[src/rtl/frame_sender_pkg.sv]
// rtl/frame_sender_pkg.sv - shared state encoding and parity constants for the serial frame sender
package frame_sender_pkg;

    typedef enum logic [2:0] {
        IDLE,
        START,
        DATA,
        PARITY,
        STOP
    } state_e;

    localparam int PARITY_NONE = 0;
    localparam int PARITY_EVEN = 1;
    localparam int PARITY_ODD  = 2;

    // Wide enough for the largest bit index: start + 16 data + parity + 2 stop.
    function automatic int count_w(int data_w);
        return $clog2(data_w + 5);
    endfunction

endpackage

[src/rtl/frame_sender_if.sv]
// rtl/frame_sender_if.sv - load/payload handshake and serial line status bundle
interface frame_sender_if
    import frame_sender_pkg::*;
#(
    parameter int DATA_W = 8
) ();

    localparam int CNT_W = count_w(DATA_W);

    logic              load;
    logic [DATA_W-1:0] databyte;
    logic              ready;
    logic              transmitting;
    logic              outbit;
    logic [CNT_W-1:0]  count;

    modport master (
        output load,
        output databyte,
        input  ready,
        input  transmitting,
        input  outbit,
        input  count
    );

    modport slave (
        input  load,
        input  databyte,
        output ready,
        output transmitting,
        output outbit,
        output count
    );

endinterface

[src/rtl/frame_sender_bit_timer.sv]
// rtl/frame_sender_bit_timer.sv - per-bit oversample tick counter, pulses bit_done on the last clock of a bit
module bit_timer #(
    parameter int OVERSAMPLE = 16
) (
    input  logic clk,
    input  logic reset,
    input  logic enable,
    output logic bit_done
);

    localparam int TW = (OVERSAMPLE > 1) ? $clog2(OVERSAMPLE) : 1;
    localparam logic [TW-1:0] LAST_TICK = TW'(OVERSAMPLE - 1);

    logic [TW-1:0] tick_q;
    logic [TW-1:0] tick_d;

    always_comb begin
        tick_d = tick_q;
        if (!enable || tick_q == LAST_TICK) begin
            tick_d = '0;
        end else begin
            tick_d = tick_q + TW'(1);
        end
    end

    always_ff @(posedge clk) begin
        if (!reset) begin
            tick_q <= '0;
        end else begin
            tick_q <= tick_d;
        end
    end

    assign bit_done = enable && (tick_q == LAST_TICK);

endmodule

[src/rtl/frame_sender.sv]
// rtl/frame_sender.sv - serial frame transmitter: start, LSB-first payload, optional parity, stop bits
module frame_sender
    import frame_sender_pkg::*;
#(
    parameter int DATA_W      = 8,
    parameter int OVERSAMPLE  = 16,
    parameter int PARITY_MODE = 0,
    parameter int STOP_BITS   = 1
) (
    input  logic           clk,
    input  logic           reset,
    frame_sender_if.slave  bus
);

    localparam int CNT_W = count_w(DATA_W);
    localparam logic [CNT_W-1:0] LAST_DATA = CNT_W'(DATA_W - 1);
    localparam logic [CNT_W-1:0] LAST_STOP = CNT_W'(STOP_BITS - 1);
    localparam bit HAS_PARITY = (PARITY_MODE != PARITY_NONE);
    localparam bit ODD_PARITY = (PARITY_MODE == PARITY_ODD);

    state_e            state_q, state_d;
    logic [DATA_W-1:0] shift_q, shift_d;
    logic              par_q, par_d;
    logic [CNT_W-1:0]  sub_q, sub_d;
    logic [CNT_W-1:0]  count_q, count_d;
    logic              outbit_q, outbit_d;
    logic              bit_done;
    logic              ready;
    logic              transmitting;

    bit_timer #(
        .OVERSAMPLE(OVERSAMPLE)
    ) u_bit_timer (
        .clk      (clk),
        .reset    (reset),
        .enable   (state_q != IDLE),
        .bit_done (bit_done)
    );

    always_ff @(posedge clk) begin
        if (!reset) begin
            state_q  <= IDLE;
            shift_q  <= '0;
            par_q    <= 1'b0;
            sub_q    <= '0;
            count_q  <= '0;
            outbit_q <= 1'b1;
        end else begin
            state_q  <= state_d;
            shift_q  <= shift_d;
            par_q    <= par_d;
            sub_q    <= sub_d;
            count_q  <= count_d;
            outbit_q <= outbit_d;
        end
    end

    // sub_q indexes within the data or stop field; count_q is the frame-wide bit index.
    always_comb begin
        state_d = state_q;
        shift_d = shift_q;
        par_d   = par_q;
        sub_d   = sub_q;
        count_d = count_q;
        case (state_q)
            IDLE: ;
            START: begin
                if (bit_done) begin
                    state_d = DATA;
                    sub_d   = '0;
                    count_d = count_q + CNT_W'(1);
                end
            end
            DATA: begin
                if (bit_done) begin
                    shift_d = shift_q >> 1;
                    count_d = count_q + CNT_W'(1);
                    if (sub_q == LAST_DATA) begin
                        state_d = HAS_PARITY ? PARITY : STOP;
                        sub_d   = '0;
                    end else begin
                        sub_d = sub_q + CNT_W'(1);
                    end
                end
            end
            PARITY: begin
                if (bit_done) begin
                    state_d = STOP;
                    sub_d   = '0;
                    count_d = count_q + CNT_W'(1);
                end
            end
            STOP: begin
                if (bit_done) begin
                    if (sub_q == LAST_STOP) begin
                        state_d = IDLE;
                        sub_d   = '0;
                        count_d = '0;
                    end else begin
                        sub_d   = sub_q + CNT_W'(1);
                        count_d = count_q + CNT_W'(1);
                    end
                end
            end
            default: state_d = IDLE;
        endcase
        // Accepting in the final stop clock chains frames with no idle gap.
        if (ready && bus.load) begin
            state_d = START;
            shift_d = bus.databyte;
            par_d   = (^bus.databyte) ^ ODD_PARITY;
            sub_d   = '0;
            count_d = '0;
        end
    end

    always_comb begin
        ready        = (state_q == IDLE) ||
                       ((state_q == STOP) && (sub_q == LAST_STOP) && bit_done);
        transmitting = (state_q != IDLE);
        outbit_d     = 1'b1;
        case (state_d)
            IDLE:    outbit_d = 1'b1;
            START:   outbit_d = 1'b0;
            DATA:    outbit_d = shift_d[0];
            PARITY:  outbit_d = par_d;
            STOP:    outbit_d = 1'b1;
            default: outbit_d = 1'b1;
        endcase
    end

    assign bus.ready        = ready;
    assign bus.transmitting = transmitting;
    assign bus.outbit       = outbit_q;
    assign bus.count        = count_q;

endmodule

[src/flat_wrapper.sv]
// flat-port wrapper written by rule: the top's interface ports become plain ports
module frame_sender_flat import frame_sender_pkg::*;
#(
    parameter int DATA_W      = 8,
    parameter int OVERSAMPLE  = 16,
    parameter int PARITY_MODE = 0,
    parameter int STOP_BITS   = 1
)
  (clk, reset, bus_load, bus_databyte, bus_ready, bus_transmitting, bus_outbit, bus_count);
  frame_sender_if #(.DATA_W(DATA_W)) bus_i ();
  input  logic clk;
  input  logic reset;
  input wire logic [$bits(bus_i.load)-1:0] bus_load;
  input wire logic [$bits(bus_i.databyte)-1:0] bus_databyte;
  output wire logic [$bits(bus_i.ready)-1:0] bus_ready;
  output wire logic [$bits(bus_i.transmitting)-1:0] bus_transmitting;
  output wire logic [$bits(bus_i.outbit)-1:0] bus_outbit;
  output wire logic [$bits(bus_i.count)-1:0] bus_count;
  assign bus_i.load = bus_load;
  assign bus_i.databyte = bus_databyte;
  assign bus_ready = bus_i.ready;
  assign bus_transmitting = bus_i.transmitting;
  assign bus_outbit = bus_i.outbit;
  assign bus_count = bus_i.count;
  frame_sender #(.DATA_W(DATA_W), .OVERSAMPLE(OVERSAMPLE), .PARITY_MODE(PARITY_MODE), .STOP_BITS(STOP_BITS)) u_core (.clk(clk), .reset(reset), .bus(bus_i));
endmodule
[config.mk]
export PLATFORM = ihp-sg13g2
export DESIGN_NAME = frame_sender_flat
export DESIGN_NICKNAME = d
export VERILOG_FILES = /design/src/rtl/frame_sender_pkg.sv /design/src/rtl/frame_sender_if.sv /design/src/rtl/frame_sender_bit_timer.sv /design/src/rtl/frame_sender.sv /design/src/flat_wrapper.sv
export SDC_FILE = /design/constraint.sdc
export NUM_CORES = 1
export LEC_CHECK = 0
export BUFFER_PORTS_ARGS = -buffer_cell sg13g2_buf_2
export CAP_MARGIN = 10
export CORE_MARGIN = 20
export CORE_UTILIZATION = 35
export DETAILED_ROUTE_END_ITERATION = 10
export PLACE_DENSITY_LB_ADDON = 0.25
export SLEW_MARGIN = 20
export SYNTH_ARGS = -nofsm -noshare
export SYNTH_HDL_FRONTEND = slang
export SYNTH_SLANG_ARGS = --single-unit
[constraint.sdc]
create_clock -name clk -period 2.95 [get_ports clk]
set_clock_uncertainty 0.2 [all_clocks]
set_input_delay 0.295 -clock clk [delete_from_list [all_inputs] [get_ports clk]]
set_output_delay 0.295 -clock clk [all_outputs]
set_load 0.005 [all_outputs]
# == Word level (Yosys, flattened, before mapping) ==
# Cells that the tools add are included.
# word_totals
regBits,25
output_inout_bits,7
# classes
add_sub_neg,3
eq_ne,13
muxes,23
n_bitwise,1
reduce_logical,22
# op_table
cell,n
$mux 4,8
$mux 8,3
$mux 3,7
$pmux 3 s5,1
$add 4x1->4 const B,3
$eq 3x2->1 const B,4
$pmux 4 s3,1
$ne 2x1->1 const B,4
$pmux 4 s2,1
$reduce_xor 8->1,1
$eq 3x1->1 const B,2
$reduce_bool 2->1,3
$reduce_bool 3->1,2
$reduce_or 2->1,3
$eq 4x3->1 const B,1
$eq 4x4->1 const B,1
$logic_and 1x1->1,4
$logic_not 4->1,1
$reduce_and 4->1,1
$eq 3x3->1 const B,1
$logic_not 3->1,1
$pmux 1 s3,1
$reduce_and 3->1,1
$reduce_or 3->1,1
5 further kinds,6

# == Longest topological paths before layout ==
# Gate-level depths: netlist (run 1).
# logic_depth
depth_word,8
depth_mapped,7
ltp_nobuf,5

# == By module ==
# From an unflattened synthesis (run 1), not the netlist that was laid out.
# hier_totals
cells_unflattened,155
area_unflattened_um2,2481.8
# modules_own_cells
module,n_inst,cells_per_inst,area_per_inst_um2,seq_area_each_um2
frame_sender,1,138,2167.9,1028.8
bit_timer,1,17,313.9,196.0

# == Worst setup path after synthesis (run 1) ==
# Ideal clock, no wire load.
# synth_path
path_kind,reg-to-reg
startpoint,register u_core.u_bit_timer.tick_q[0]
endpoint,register u_core.count_q[3] (netlist: u_core.bus.count[3])
setup_ns,0.121
arrival_ns,0.937
required_ns,2.629
setup_slack_ns,1.691
stages_incl_launch_ff,7
path_buffers,1
period_less_slack_ns,1.259
cell_sequence,dfrbpq_1 and4_1 buf_4 and3_1 nand4_1 xor2_1 nor2_1
# synth_between
elab_chain_len,6
elab_cells_between_ends,9
classes_between,3 x eq/ne; 6 x reduce/logical
# synth_rtl
element,line_no,text
from (decl),frame_sender_bit_timer.sv:14,logic [TW-1:0] tick_q;
from (signal assigned),frame_sender_bit_timer.sv:30,tick_q <= tick_d;
$eq 4x4->1 *,frame_sender_bit_timer.sv:34,assign bit_done = enable && (tick_q == LAST_TICK);
$logic_and 1x1->1 *,frame_sender_bit_timer.sv:34,
$logic_and 1x1->1,frame_sender.sv:119,((state_q == STOP) && (sub_q == LAST_STOP) && bit_done);
$logic_or 1x1->1,frame_sender.sv:118,ready = (state_q == IDLE) ||
$logic_and 1x1->1,frame_sender.sv:108,if (ready && bus.load) begin
$reduce_or 2->1 (no source line),--,
to (signal assigned),frame_sender.sv:53,count_q <= count_d;
to (decl),frame_sender.sv:25,"logic [CNT_W-1:0] count_q, count_d;"
# Mark *: on every way between the ends. The rest lies on a longest branch, timed or not.
# A chain may end at the register's enable or synchronous reset.

# == Worst setup path in the final report (run 1) ==
# layout_path
startpoint,register u_core.state_q[2]
endpoint,output bus_ready
# layout_between
elab_chain_len,4
elab_cells_between_ends,7
classes_between,1 x eq/ne; 6 x reduce/logical
# layout_rtl
element,line_no,text
from (decl),frame_sender.sv:21,"state_e state_q, state_d;"
from (signal assigned),frame_sender.sv:49,state_q <= state_d;
$eq 3x3->1 / $reduce_bool 3->1 (equally long branches),"frame_sender.sv:119, frame_sender.sv:36",
"$logic_and 1x1->1, on equally long branches","frame_sender.sv:119, frame_sender_bit_timer.sv:34",
$logic_and 1x1->1,frame_sender.sv:119,
$logic_or 1x1->1 *,frame_sender.sv:118,
to (decl),flat_wrapper.sv:15,output wire logic [$bits(bus_i.ready)-1:0] bus_ready;
# Marks and branches as above.

==> results of run 1 <==
[power by group]
part | switching, W | total (W) | internal, W
clock network | 0.0000734 | 0.000139 | 0.0000657
logic | 0.0000286 | 0.0000509 | 0.0000223
registers | 0.00000460 | 0.000475 | 0.000471
total | 0.000107 | 0.000666 | 0.000559
[how the worst max path moves through the flow]
| stage | startpoint | to | slack (ps) | cells after the start |
|---|---|---|---|---|
| after global placement | u_core.state_q[1]$_SDFF_PN0_ | u_core.shift_q[6]$_SDFFE_PN0P_ | 1430 | 7 |
| after floorplan | u_core.u_bit_timer.tick_q[0]$_SDFF_PP0_ | u_core.bus.count[3]$_SDFFE_PP0P_ | 1690 | 6 |
| after CTS | u_core.u_bit_timer.tick_q[0]$_SDFF_PP0_ | bus_ready | 1390 | 4 |
| final | u_core.state_q[2]$_SDFF_PN0_ | bus_ready | 1390 | 5 |
| after global routing | u_core.state_q[2]$_SDFF_PN0_ | u_core.sub_q[3]$_SDFFE_PP0P_ | 1260 | 7 |
| after detailed placement | u_core.state_q[2]$_SDFF_PN0_ | u_core.sub_q[2]$_SDFFE_PP0P_ | 1450 | 7 |
[per-stage QoR]
step | utilization, % | total power (W) | setup WS [ps]
2_1_floorplan | - | 0.000517 | 1690
3_3_place_gp | 39.9 | 0.000533 | 1430
3_5_place_dp | 39.9 | 0.000532 | 1450
4_1_cts | 41.2 | 0.000673 | 1390
5_1_grt | 41.2 | 0.000693 | 1260
6_report | 41.2 | 0.000666 | 1390
[layout by cell type (no fill, tap or decap), drive strengths merged, types with 2 or more instances in the layout]
master  count
xor2        5
nand3       9
xnor2       9
a22oi      10
nor2       17
nor2b       4
a21oi      14
o21ai      11
nand2b      4
and2        5
buf        29
or3         2
dfrbpq     25
nand2      15
inv         8
a21o        3
nand4       5
nor4        2
tiehi      25
[cells in the mapped netlist (all sizes together)]
| cell type | count | area share (%) |
|---|---|---|
| a22oi | 10 | 4.2 |
| or3 | 2 | 0.98 |
| tiehi | 1 | 0.28 |
| inv | 5 | 1.1 |
| xnor2 | 9 | 5.0 |
| nand3b | 1 | 0.49 |
| o21ai | 11 | 3.8 |
| and2 | 5 | 1.8 |
| nand2b | 4 | 1.4 |
| nor2 | 17 | 4.7 |
| a21o | 3 | 1.5 |
| and4 | 1 | 0.56 |
| a221oi | 1 | 0.56 |
| nor2b | 4 | 1.4 |
| dfrbpq | 25 | 47 |
| and3 | 1 | 0.49 |
| a21oi | 14 | 4.9 |
| nor4 | 2 | 1.3 |
| xor2 | 5 | 2.8 |
| nand4 | 5 | 2.1 |
| nand2 | 15 | 4.2 |
| nand3 | 9 | 3.1 |
| buf | 7 | 4.9 |
| nor3 | 1 | 0.63 |
| mux2 | 1 | 0.70 |
[layer usage]
metal	vias up	GRT usage (%)	share of wire [%]
Metal5	-	0	0
Metal4	0	0	1.6
Metal1	645	-	-
Metal3	15	6.24	45
Metal2	496	9.92	54
[sequential cells by signal, indices dropped and copies added, names as in the netlist]
name,cells
u_core.bus.outbit,1
u_core.sub_q,4
u_core.state_q,3
u_core.bus.count,4
u_core.par_q,1
u_core.shift_q,8
u_core.u_bit_timer.tick_q,4
[worst max-delay path, stage by stage, from the launching register on]
cell      delay (ps)
dfrbpq_1         250
buf_1            190
inv_1            100
a21o_2           170
and2_1            80
buf_2             80
[cell families after synthesis]
| family | after synthesis | share of synthesized area (%) |
|---|---|---|
| XOR/XNOR | 14 | 7.81 |
| buffers and inverters | 12 | 6.06 |
| other | 1 | 0.279 |
| flip-flops | 25 | 47.0 |
| multiplexers | 1 | 0.697 |
| AND/OR/NAND/NOR | 67 | 23.1 |
| AO/OA/AOI/OAI | 39 | 15.0 |
[final cells by class]
class	count	area, µm²	area share [%]
multi-input combinational	121	1210	41.2
tie	25	181	6.17
clock inverter	3	16.3	0.555
sequential	25	1220	41.6
timing repair buffer	24	205	6.97
clock buffer	5	72.6	2.47
inverter	5	29.0	0.986
==> flow_summary.ini, run 1 <==
[logic_synthesis]
syn_avg_cell_area_um2 = 16.4
ys_warn_count = 1
synth-seq-cells = 25
ys_seq_area_share_pct = 47.0
synth_cell_types = 30
syn_inst = 159
syn_area_um2 = 2600

[drt]
drtIter0Drc = 82
metal4WireLength_um = 65
dr_total_vias = 1156
drt-total-wl_um = 4190
dr.pass1.iters = 4
vias_per_cell = 5.56
dr_wl_metal3_um = 1880
drc_errors = 0
antenna_left = 0
wl_per_cell_um = 20.1
wl_metal2_um = 2240

[cells_and_area]
layout-drive-gt1-share_pct = 13.0
final_cells = 208
fillers = 468
area_delta_synth_final_pct = 13.0
final_nets = 218
antenna_cells = 0
postLayoutCellArea_um2 = 2940

[place]
io_buffers = 17
place_area_um2 = 2850
gp_congestion = 0.524
hpwl_um = 3310
dp.cells = 200

[floorplanning]
num_rows = 22
io_pins = 18
start_util_pct = 36.4
die_h_um = 126
core_area_um2 = 7150
die_w_um = 126
dieArea_um2 = 15900
tap_cells = 0

[global_route]
grt_usage_pct = 3.92
grt_pass1_vias = 1161
grt_max_degree = 9
grt_overflow = 0
grt_pass1_wl_um = 6920
antenna_found_initial = 0

[timing]
relSlewSlack_pct = 89.9
slew_violations = 0
period_share_pct = 52.7
hold_viol = 0
drv_fanout = 0
max_freq_ghz = 0.643
finalSetupTns_ps = 0
worst_pin_slew_ps = 254
finalSetupViolations = 0
rsz0062_at_grt = no
hold-worst-slack_ps = 102
finalCriticalPeriod_ps = 1560

[critical_path]
crit_type = flip-flop to output port
reg2reg_to = u_core.sub_q[2]$_SDFFE_PP0P_
ff2ff_path_depth = 7
end_kind = output port
r2r_setup_slack_ps = 1410
critPathRequiredTime_ps = 2460
crit_path_max_fanout = 8
startpoint_type = flip-flop
rr_startpoint = u_core.state_q[2]$_SDFF_PN0_
critPathArrivalTime_ps = 1060

[clock_network]
cts_tree = built
h-tree-depth = 2
cts-root-buf = buf_4
postCtsSetupRepairBufs = 0
clk_latency_ps = 190
clk_pin_slew_ps = 50
cts_resized = 0
cts_buffers = 5
hold_buffers = 0
clk_path_buf_depth = 2
cts.sinks = 25

[status]
status = completed

[power_and_ir_drop]
ir_worst_vdd_mv = 2.13
p_per_area_nw_per_um2 = 226
p_leak_nw = 268

[worst_hold_path]
hold_start = u_core.shift_q[1]$_SDFFE_PN0P_
hold_depth = 2
min_to = u_core.shift_q[1]$_SDFFE_PN0P_
hp-class = flip-flop to flip-flop

[run]
cap_violations = 0
No activity file was read; power rests on OpenSTA's default activity.
==> run 2, diff against run 1 <==
- clock period: 2.95 -> 1.3 ns (I/O delays scaled with it)
==> flow_summary.ini, run 2 (same netlist as run 1, synthesis figures left out) <==
[drt]
dr_total_vias = 1347
dr_wl_metal3_um = 2090
drc_errors = 0
metal4WireLength_um = 165
dr.pass1.iters = 4
antenna_left = 0
wl_per_cell_um = 19.5
highest_layer = Metal4
drt-total-wl_um = 4810
drtIter0Drc = 58
wl_metal2_um = 2560
vias_per_cell = 5.48

[floorplanning]
num_rows = 22
die_h_um = 126
core_area_um2 = 7150
die_w_um = 126
io_pins = 18
dieArea_um2 = 15900
start_util_pct = 36.4
tap_cells = 0

[clock_network]
cts_buffers = 5
clk_latency_ps = 190
clk_path_buf_depth = 2
hold_buffers = 8
cts-root-buf = buf_4
cts_tree = built
h-tree-depth = 2
cts.sinks = 25
clk_pin_slew_ps = 50

[status]
violations = negative hold slack, negative setup slack
status = finished with violations

[place]
io_buffers = 17
gp_congestion = 0.519
hpwl_um = 3510
dp.cells = 222

[global_route]
grt_usage_pct = 4.39
grt_pass1_wl_um = 7840
grt_overflow = 0
grt_pass1_vias = 1361
antenna_found_initial = 0
grt_max_degree = 8

[cells_and_area]
final_cells = 246
layout-drive-gt1-share_pct = 19.1
largest_reg_flops = 8
final_nets = 256
area_delta_synth_final_pct = 30.1
regMostFlops = u_core.shift_q
final_common_cell = buf_1
final_cell_mix = 29 x buf_1, 25 x tiehi, 22 x buf_2, 19 x dfrbpq_1
antenna_cells = 0

[power_and_ir_drop]
p_leak_nw = 247
p_per_area_nw_per_um2 = 457
ir_worst_vdd_mv = 2.78

[critical_path]
path_cells = and4_2 -> a21o_2 -> buf_2 -> and2_1 -> buf_2
max_stage_delay_ps = 210
crit_path_max_fanout = 4
crit_type = flip-flop to output port
end_kind = output port
cp_slowest_cell = and4_2
startpoint_type = flip-flop
critPathRequiredTime_ps = 970
critPathArrivalTime_ps = 990
critPathMostFrequentCell = buf_2

[timing]
finalSetupTns_ps = -46.0
drv_fanout = 0
relSlewSlack_pct = 92.5
worst_pin_slew_ps = 189
hold_viol = 8
hold-worst-slack_ps = -48.2
rsz0062_at_grt = yes
period_share_pct = 101
slew_violations = 0
finalCriticalPeriod_ps = 1320
max_freq_ghz = 0.760
finalSetupViolations = 4
fin_ws_ps = -15.3

[run]
cap_violations = 0

[worst_hold_path]
hp-class = input pin to flip-flop
-- run 2: cell count changes in the layout (fill, tap and decap cells not counted), sizes merged --
| cell | before | now |
|---|---|---|
| buf | 29 | 59 |
| dlygate4sd3 | 0 | 8 |
-- run 2: power breakdown --
part	total (W)	switching, W	internal (W)
Clock	0.000321	0.000171	0.000149
Combinational	0.000149	0.0000730	0.0000760
Sequential	0.00108	0.0000101	0.00107
Total	0.00155	0.000255	0.00129
-- run 2: worst max-delay path, delay by kind of cell, from the launching register on --
| kind | cells | cell delay, ps |
|---|---|---|
| buf+inv | 2 | 160 |
| compound gates | 1 | 130 |
| simple gates | 2 | 300 |
| flops | 1 | 200 |
-- run 2: path summary, 6_finish.rpt --
path	start	depth (start not counted)	end	slack [ps]
setup / recovery	u_core.u_bit_timer.tick_q[0]$_SDFF_PP0_	5	bus_ready	-20
hold / removal	reset	2	u_core.bus.outbit$_SDFF_PN1_	-50
setup reg to reg	u_core.u_bit_timer.tick_q[0]$_SDFF_PP0_	7	u_core.shift_q[4]$_SDFFE_PN0P_	-10
hold reg to reg	u_core.shift_q[1]$_SDFFE_PN0P_	2	u_core.shift_q[1]$_SDFFE_PN0P_	100
-- run 2: area by class of cell --
| type | count | area (µm²) |
|---|---|---|
| fillers | 444 | 3760 |
| multi-input cells | 121 | 1240 |
| flip-flops and latches | 25 | 1240 |
| repair buffers | 62 | 611 |
| tie cells | 25 | 181 |
| clock buffers | 5 | 72.6 |
| inverters | 5 | 29.0 |
| clock inverters | 3 | 16.3 |
-- run 2: timing repair --
action,4_1_cts,5_1_grt
endpoints found under the hold margin,13,8
gates resized for setup,5,14
endpoints found under the setup margin,2,20
setup buffers,5,3
pin swaps,6,12
-- run 2: through the flow --
step / total power (W) / cell area [µm²] / worst slack (ps) / utilization [%]
3_3_place_gp: 0.00122 / 3030 / -10.6 / 42.5
6_report: 0.00155 / 3390 / -15.3 / 47.4
5_1_grt: 0.00161 / 3390 / -103 / 47.4
2_1_floorplan: 0.00117 / 2780 / 41.3 / -
4_1_cts: 0.00156 / 3300 / -28.3 / 46.2
3_5_place_dp: 0.00122 / 3030 / 6.51 / 42.5
-- run 2: routing by layer --
| layer | global-route usage [%] | vias up |
|---|---|---|
| Metal5 | 0 | - |
| Metal4 | 0 | 0 |
| Metal3 | 7.09 | 32 |
| Metal2 | 11.0 | 589 |
| Metal1 | - | 726 |
==> run 3, diff against run 2 <==
- CORE_UTILIZATION: 35 -> 52
==> flow_summary.ini, run 3 (same netlist as run 1, synthesis figures left out) <==
[floorplanning]
die_h_um = 111
num_rows = 18
io_pins = 18
core_area_um2 = 4800
tap_cells = 0
die_w_um = 111
start_util_pct = 54.2
dieArea_um2 = 12300

[drt]
dr_total_vias = 1365
wl_per_cell_um = 19.7
drtIter0Drc = 100
drc_errors = 0
drt-total-wl_um = 4800
vias_per_cell = 5.59
antenna_left = 0
dr.pass1.iters = 4

[cells_and_area]
final_cell_mix = 25 x buf_2, 25 x tiehi, 24 x buf_1, 19 x dfrbpq_1, 16 x nor2_1
multiInputGateArea_um2 = 1230
layout-drive-gt1-share_pct = 18.9
regMostFlops = u_core.shift_q
postLayoutCellArea_um2 = 3350
seq_area_um2 = 1240
fillers = 233
final_nets = 254
antenna_cells = 0
area_delta_synth_final_pct = 28.7
largest_reg_flops = 8

[critical_path]
crit_path_max_fanout = 5
startpoint_type = flip-flop
end_kind = flip-flop
critPathRequiredTime_ps = 1170
critPathArrivalTime_ps = 1170
crit_type = flip-flop to flip-flop

[power_and_ir_drop]
pwr-share-seq_pct = 69.7
switchingPower_w = 0.000255
p_leak_nw = 109
p_per_area_nw_per_um2 = 463
pwr-share-comb_pct = 9.8
p_sw_share_pct = 16.4
ir_worst_vdd_mv = 3.87
p_int_w = 0.00130
p_clk_share_pct = 20.5

[status]
status = finished with violations
violations = negative setup slack

[place]
place_area_um2 = 3020
io_buffers = 17
hpwl_um = 3620
gp_congestion = 0.494

[global_route]
grt_usage_pct = 5.45
grt_overflow = 0
grt_pass1_vias = 1339
grt_pass1_wl_um = 7570
antenna_found_initial = 0
grt_max_degree = 9

[clock_network]
clk_path_buf_depth = 2
clk_pin_slew_ps = 50
cts_tree = built
cts-root-buf = buf_4
cts_buffers = 5
cts.sinks = 25
clk_latency_ps = 200
h-tree-depth = 2

[run]
cap_violations = 0

[timing]
rsz0062_at_grt = yes
finalSetupViolations = 1
drv_fanout = 0
fin_ws_ps = -0.925
hold_viol = 0
worst_pin_slew_ps = 206
finalSetupTns_ps = -0.925
slew_violations = 0
period_share_pct = 100
relSlewSlack_pct = 91.8
finalCriticalPeriod_ps = 1300
max_freq_ghz = 0.769

[worst_hold_path]
hp-class = input pin to flip-flop
## run 3: routing by layer
| layer | routed length [µm] | up-vias | track usage, % | share of wire [%] |
|---|---|---|---|---|
| Metal5 | 0 | - | 0 | 0 |
| Metal2 | 2660 | 622 | 13.9 | 55 |
| Metal3 | 2040 | 25 | 8.62 | 42 |
| Metal1 | - | 718 | - | - |
| Metal4 | 108 | 0 | 0 | 2.2 |
## run 3: worst paths after layout
path	start	endpoint	slack, ps	cells past startpoint
hold / removal	bus_load	u_core.state_q[0]$_SDFF_PN0_	50	4
setup reg to reg	u_core.u_bit_timer.tick_q[1]$_SDFF_PP0_	u_core.bus.outbit$_SDFF_PN1_	-0.9	5
hold reg to reg	u_core.shift_q[1]$_SDFFE_PN0P_	u_core.shift_q[1]$_SDFFE_PN0P_	110	2
setup / recovery	u_core.u_bit_timer.tick_q[1]$_SDFF_PP0_	u_core.bus.outbit$_SDFF_PN1_	-0.9	5
## run 3: metrics by stage
| stage | utilization (%) | worst slack (ps) | std cells | hold slack (ps) | power, W |
|---|---|---|---|---|---|
| after floorplan | - | 41.3 | 183 | 10.7 | 0.00117 |
| after global placement | 63.0 | -10.6 | 220 | 91.3 | 0.00121 |
| after detailed placement | 63.0 | -34.2 | 220 | 101 | 0.00122 |
| after CTS | 68.3 | 0.239 | 239 | 43.2 | 0.00155 |
| after global routing | 69.8 | -80.8 | 244 | 57.4 | 0.00161 |
| final | 69.8 | -0.925 | 244 | 55.0 | 0.00155 |
## run 3: final cells by class
cell class	count	share of cell area [%]
clock buffer	5	2.17
inverter	5	0.866
tie	25	5.41
timing repair buffer	60	17.5
multi-input combinational	121	36.7
sequential	25	36.9
clock inverter	3	0.487
## run 3: what timing repair did
action                                 4_1_cts  5_1_grt
resized for setup                            1       15
pin swaps                                    3       10
hold buffers                                 9        0
endpoints found under the hold margin       13        0
setup buffers                                2        5
setup endpoints to repair                    2       18
## run 3: critical path: stages (launching register included)
cell	delay, ps
dfrbpq_1	200
and4_2	220
nand3b_1	120
a221oi_1	220
mux2_1	150
nand3_1	70
## run 3: power groups by stage
stage	Clock (W)	Sequential [W]	Combinational [W]
2_1_floorplan	0	0.00109	0.0000846
3_3_place_gp	0	0.00109	0.000122
5_1_grt	0.000359	0.00108	0.000168
6_report	0.000318	0.00108	0.000151
3_5_place_dp	0	0.00109	0.000125
4_1_cts	0.000328	0.00108	0.000144
